**src/rtl/decompress_pkg.sv**
```systemverilog
// decompress_pkg: shared types, widths and code-word decode for the run-length decompressor
package decompress_pkg;
  localparam int CODE_W = 6;
  localparam int ZR_W = 3;
  localparam int OR_W = 2;
  localparam int BYTE_W = 8;
  typedef enum logic [2:0] {IDLE, FETCH, ZEROS, ONES, FLUSH, DONE} state_t;
  // Returns {zeros, ones}; the one-run field only counts when its top bit is set.
  function automatic logic [ZR_W+OR_W-1:0] decode(input logic [CODE_W-1:0] code);
    return {code[5:3], code[2] ? code[1:0] : 2'b00};
  endfunction
endpackage

```
**src/rtl/decompress_byte_packer.sv**
```systemverilog
// decompress_byte_packer: packs bits MSB-first into a byte register with a stalling output handshake
module decompress_byte_packer
  import decompress_pkg::*;
(
  input  logic              clk,
  input  logic              rst_n,
  input  logic              clr,
  input  logic              wr_en,
  input  logic              bit_val,
  input  logic              flush,
  input  logic              out_ready,
  output logic              stall,
  output logic              out_valid,
  output logic [BYTE_W-1:0] out_data,
  output logic [3:0]        bit_idx
);
  logic [BYTE_W-1:0] buffer, buf_n;
  logic [2:0] pos;
  logic wr, emit;
  always_comb begin
    stall = out_valid && !out_ready;
    wr = wr_en && !stall;
    emit = (wr && pos == 3'd7) || (flush && !stall && pos != 3'd0);
    buf_n = buffer | (BYTE_W'(bit_val) << (3'd7 - pos));
  end
  assign bit_idx = {1'b0, pos};
  always_ff @(posedge clk) begin
    if (!rst_n) begin
      buffer <= '0;
      pos <= '0;
      out_valid <= 1'b0;
      out_data <= '0;
    end else if (clr) begin
      buffer <= '0;
      pos <= '0;
      out_valid <= 1'b0;
    end else if (emit) begin
      out_data <= wr ? buf_n : buffer;
      out_valid <= 1'b1;
      buffer <= '0;
      pos <= '0;
    end else begin
      if (wr) begin
        buffer <= buf_n;
        pos <= pos + 3'd1;
      end
      if (out_valid && out_ready) out_valid <= 1'b0;
    end
  end
endmodule

```
**src/rtl/decompress_ctrl.sv**
```systemverilog
// decompress_ctrl: fetches run-length codes, expands them into zero/one runs and drives the byte packer
module decompress_ctrl #(
  parameter int IDX_W = 32,
  parameter int ZR_W = 3
) (
  input  logic             clk,
  input  logic             rst_n,
  input  logic             start,
  input  logic             code_valid,
  output logic             code_ready,
  input  logic [5:0]       code_data,
  input  logic             code_last,
  output logic             out_valid,
  input  logic             out_ready,
  output logic [7:0]       out_data,
  output logic [IDX_W-1:0] out_byte_idx,
  output logic [3:0]       bit_idx,
  output logic             busy,
  output logic             done
);
  import decompress_pkg::*;
  state_t state, state_n;
  logic [ZR_W-1:0] zcnt;
  logic [OR_W-1:0] ocnt;
  logic last;
  logic [IDX_W-1:0] cnt;
  logic [2:0] z_in;
  logic [1:0] o_in;
  logic stall, wr_en, bit_val, flush, clr, adv;
  assign {z_in, o_in} = decode(code_data);
  assign out_byte_idx = cnt;
  assign busy = state != IDLE && state != DONE;
  assign done = state == DONE;
  always_comb begin
    state_n = state;
    clr = 1'b0;
    code_ready = state == FETCH;
    wr_en = state == ZEROS || state == ONES;
    bit_val = state == ONES;
    flush = state == FLUSH;
    adv = wr_en && !stall;
    case (state)
      IDLE, DONE: if (start) begin
        state_n = FETCH;
        clr = 1'b1;
      end
      FETCH: if (code_valid) state_n = |z_in ? ZEROS : |o_in ? ONES : code_last ? FLUSH : FETCH;
      ZEROS: if (adv && zcnt == ZR_W'(1)) state_n = |ocnt ? ONES : last ? FLUSH : FETCH;
      ONES: if (adv && ocnt == 2'd1) state_n = last ? FLUSH : FETCH;
      // Completion waits for the partial byte to be emitted and the last byte to be taken.
      FLUSH: if (bit_idx == 4'd0 && (!out_valid || out_ready)) state_n = DONE;
      default: state_n = IDLE;
    endcase
  end
  always_ff @(posedge clk) begin
    if (!rst_n) begin
      state <= IDLE;
      zcnt <= '0;
      ocnt <= '0;
      last <= 1'b0;
      cnt <= '0;
    end else begin
      state <= state_n;
      if (clr) cnt <= '0;
      else if (out_valid && out_ready) cnt <= cnt + 1'b1;
      if (code_ready && code_valid) begin
        zcnt <= ZR_W'(z_in);
        ocnt <= o_in;
        last <= code_last;
      end else if (adv) begin
        if (state == ZEROS) zcnt <= zcnt - ZR_W'(1);
        else ocnt <= ocnt - 2'd1;
      end
    end
  end
  decompress_byte_packer u_packer (
    .clk(clk),
    .rst_n(rst_n),
    .clr(clr),
    .wr_en(wr_en),
    .bit_val(bit_val),
    .flush(flush),
    .out_ready(out_ready),
    .stall(stall),
    .out_valid(out_valid),
    .out_data(out_data),
    .bit_idx(bit_idx)
  );
endmodule

```
**config.mk**
```make
export PLATFORM = ihp-sg13g2
export DESIGN_NAME = decompress_ctrl
export DESIGN_NICKNAME = d
export VERILOG_FILES = /design/src/rtl/decompress_pkg.sv /design/src/rtl/decompress_byte_packer.sv /design/src/rtl/decompress_ctrl.sv
export SDC_FILE = /design/constraint.sdc
export NUM_CORES = 1
export LEC_CHECK = 0
export ABC_AREA = 1
export CAP_MARGIN = 20
export CELL_PAD_IN_SITES_DETAIL_PLACEMENT = 1
export CELL_PAD_IN_SITES_GLOBAL_PLACEMENT = 1
export CORE_UTILIZATION = 45
export CTS_CLUSTER_DIAMETER = 100
export DETAILED_ROUTE_END_ITERATION = 16
export DONT_BUFFER_PORTS = 1
export HOLD_SLACK_MARGIN = 0.08
export PLACE_DENSITY = 0.88
export SLEW_MARGIN = 20
export SYNTH_ARGS = -nofsm -noshare
export SYNTH_HDL_FRONTEND = slang
export SYNTH_SLANG_ARGS = --single-unit
```
**constraint.sdc**
```tcl
create_clock -name clk -period 2.8 [get_ports clk]
set_clock_uncertainty 0.1 [all_clocks]
set_input_delay 0.28 -clock clk [delete_from_list [all_inputs] [get_ports clk]]
set_output_delay 0.28 -clock clk [all_outputs]
set_load 0.05 [all_outputs]
```
==> flow_metrics.py <==
metrics = {
    "outcome": {
        "status": "finished, violations left",
        "violations": "fanout limit",
    },
    "yosys": {
        "synthSimpleGateAreaFrac_pct": 25.6,
        "ys_seq_area_share_pct": 54.7,
        "synth_compound_area_share_pct": 11.8,
        "yosys_warnings": 1,
        "ys_ff_latch": 61,
        "muxShareOfSynthArea_pct": 0,
        "syn_inst": 365,
        "synth_comb_area_leader": "simple AND/OR/NAND/NOR gates",
        "synth.distinct_cells": 24,
        "synth.cell_area_mm2": 0.00546,
        "synth_xor_area_share_pct": 1.33,
        "syn_area_per_cell_um2": 15.0,
    },
    "floorplan": {
        "taps": 0,
        "dieWidth_um": 145,
        "rows": 28,
        "fp.dieArea_mm2": 0.0211,
        "initial_core_util_pct": 47.1,
        "io_pins": 60,
        "die_h_um": 145,
        "coreArea_mm2": 0.0116,
    },
    "cts": {
        "post_cts_resized": 0,
        "cts.reportedPaths.clkPinSlew_ns": 0.03,
        "cts_root_buffer": "buf_4",
        "clock_latency_ns": 0.33,
        "cts_buffers": 17,
        "htree_levels": 4,
        "cts_tree": "built",
        "clock_path_buffers": 2,
        "cts_sinks": 61,
    },
    "layout": {
        "nNetsFinal": 470,
        "num_antenna_cells": 0,
        "fillers": 823,
        "instances_no_fill": 459,
        "layout-drive-gt1-share_pct": 5.01,
        "final_cell_area_mm2": 0.00648,
        "syn2layout_area_growth_pct": 18.6,
        "final_core_utilization_pct": 55.9,
    },
    "min_path": {
        "hold_depth": 2,
        "hp-class": "input pin to flop",
    },
    "sta": {
        "holdWs_ns": 0.0907,
        "rsz0062_at_grt": "no",
        "worst_pin_slew_ns": 0.471,
        "drv_slew": 0,
        "fin_crit_sh_pct": 83.7,
        "fmax_mhz": 427,
        "finalSetupTns_ns": 0,
        "finalHoldViolations": 0,
        "period_minus_slack_ns": 2.34,
        "slew-limit-headroom_pct": 81.2,
        "layout_setup_ws_ns": 0.457,
        "drv_fanout": 1,
        "setup_viol_count_final": 0,
    },
    "setup_path": {
        "crit_chain": "nand2_1, nor2_2, nand4_1, nor3_2, nand4_1, nor3_2, nand3_1, nor2_2, nand3_1, nand2_1, nand2_1, nor2b_1",
        "slowest_stage": "dfrbpq_1",
        "cp-end-kind": "flop",
        "reg2reg_from": "out_byte_idx[0]",
        "critPathLaunchType": "flop",
        "reg2reg_depth": 12,
        "r2r_end": "out_byte_idx[26]",
        "arrival_ns": 2.45,
        "required_ns": 2.91,
        "crit_start": "out_byte_idx[0]",
        "worst_path_most_repeated_cell": "nand2_1",
        "critPathMaxStageDelay_ns": 0.35,
        "endpoint": "out_byte_idx[26]",
        "critPathMaxFanout": 6,
        "path_class": "flop to flop",
        "r2r_setup_slack_ns": 0.46,
    },
    "pwr": {
        "p_clk_share_pct": 28.6,
        "p_seq_share_pct": 56.2,
        "finalPower_mw": 2.36,
        "p_comb_share_pct": 15.2,
        "ir_drop_v": 0.00344,
        "p_switching_mw": 0.555,
        "power.share.switching_pct": 23.5,
        "power_density_mw_per_mm2": 364,
        "p_int_mw": 1.81,
        "p_leak_nw": 295,
    },
    "global_routing": {
        "grt_pass1_vias": 2665,
        "grt_util_all_layers_pct": 7.47,
        "grt_overflow": 0,
        "antenna_found_initial": 0,
        "grt_max_degree": 18,
        "grt_pass1_wl_mm": 17.6,
    },
    "route": {
        "wire_per_inst_um": 23.8,
        "dr.pass1.iters": 4,
        "drt_iter0_drc": 170,
        "drc_errors": 0,
        "wl_metal3_mm": 4.38,
        "antenna_left": 0,
        "wl_metal2_mm": 6.29,
        "dr_total_vias": 2551,
        "drt_wl_total_mm": 10.9,
        "wl_metal4_um": 234,
        "avgViaCountPerCell": 5.56,
    },
    "placed_design": {
        "place_area_mm2": 0.00593,
        "pre_cts_ws_ns": 0.444,
        "dp_cells": 429,
        "hpwlAfterDp_mm": 8.30,
        "gp_congestion": 0.489,
        "port-buffer-count": 0,
    },
    "flow_run": {
        "drv_cap": 0,
    },
}
==> per-layer routing <==
metal | share of wire [%] | GRT usage [%] | vias up
Metal2 | 58 | 20.7 | 1136
Metal4 | 2.1 | 0 | 0
Metal3 | 40 | 10.5 | 36
Metal5 | 0 | 0 | -
Metal1 | - | - | 1379
==> worst min path at each step <==
stage | endpoint | from
2_1_floorplan | u_packer.buffer[2] | u_packer.buffer[2]
3_3_place_gp | zcnt[2] | zcnt[2]
3_5_place_dp | zcnt[2] | zcnt[2]
4_1_cts | last | code_valid
5_1_grt | last | code_valid
6_report | last | code_valid
==> final cells by class <==
cell class                      instances  area, um^2  share of cell area (%)
Clock buffer                           17         392                    6.05
Sequential cell                        61        2990                    46.1
Multi-Input combinational cell        241        2110                    32.6
Inverter                               54         294                    4.54
Clock inverter                          3        16.3                   0.252
Timing Repair Buffer                   21         225                    3.47
Tie cell                               62         450                    6.94
==> power by group through the flow <==
stage / Clock (mW) / Combinational, mW / Sequential [mW]
after floorplan: 0 / 0.269 / 1.33
after global placement: 0 / 0.335 / 1.34
after detailed placement: 0 / 0.346 / 1.34
after CTS: 0.697 / 0.359 / 1.33
after global routing: 0.737 / 0.412 / 1.33
final: 0.676 / 0.359 / 1.33
==> registers in the layout, indices dropped and copies added (netlist names) <==
register and count:
u_packer.pos 3, u_packer.out_data 8, zcnt 3, state 3
u_packer.buffer 8, out_byte_idx 32, last 1, u_packer.out_valid 1
ocnt 2
==> repair_timing <==
item | CTS | global route
hold buffers | 8 | 0
setup buffers | 0 | 0
hold endpoints to repair | 20 | 0
==> logic make-up (layout without fill, tap and decap cells) <==
family	count (synthesis)	after routing
compound gates	69	69
xor+xnor	5	5
buf+inv	61	95
flops	61	61
other cells	2	62
simple gates	167	167
==> critical path: cells and delay by family, from the launching register on <==
kind | cells | cell delay (ns)
simple gates | 12 | 1.78
flops | 1 | 0.35
==> cell usage in the layout (no fill, tap or decap) <==
cell type / n
dfrbpq_1: 61
tiehi: 61
inv_1: 57
nor2_1: 57
a21oi_1: 40
nand2_1: 34
nor3_1: 29
o21ai_1: 23
buf_8: 16
nand3_1: 15
buf_1: 13
dlygate4sd3_1: 8
nand4_1: 7
nor2b_1: 6
nand2b_1: 6
a22oi_1: 4
nor4_1: 3
nor2_2: 3
xor2_1: 3
xnor2_1: 2
a221oi_1: 2
and2_1: 2
nor3_2: 2
and3_1: 2
nand2_2: 1
tielo: 1
buf_4: 1
==> Yosys cell counts <==
cell type	number	area, um^2
nor2_2	3	32.7
nand2_2	1	10.9
nor3_2	2	32.7
buf_1	7	50.8
a21oi_1	40	363
nor2b_1	6	54.4
xor2_1	3	43.5
tielo	1	7.26
nor3_1	29	263
o21ai_1	23	209
and2_1	2	18.1
nor2_1	57	414
xnor2_1	2	29.0
a221oi_1	2	29.0
inv_1	54	294
dfrbpq_1	61	2990
nor4_1	3	32.7
nand3_1	15	136
nand2_1	34	247
nand4_1	7	76.2
and3_1	2	25.4
tiehi	1	7.26
nand2b_1	6	54.4
a22oi_1	4	43.4
Note: power is estimated with default switching activity, not from simulation.
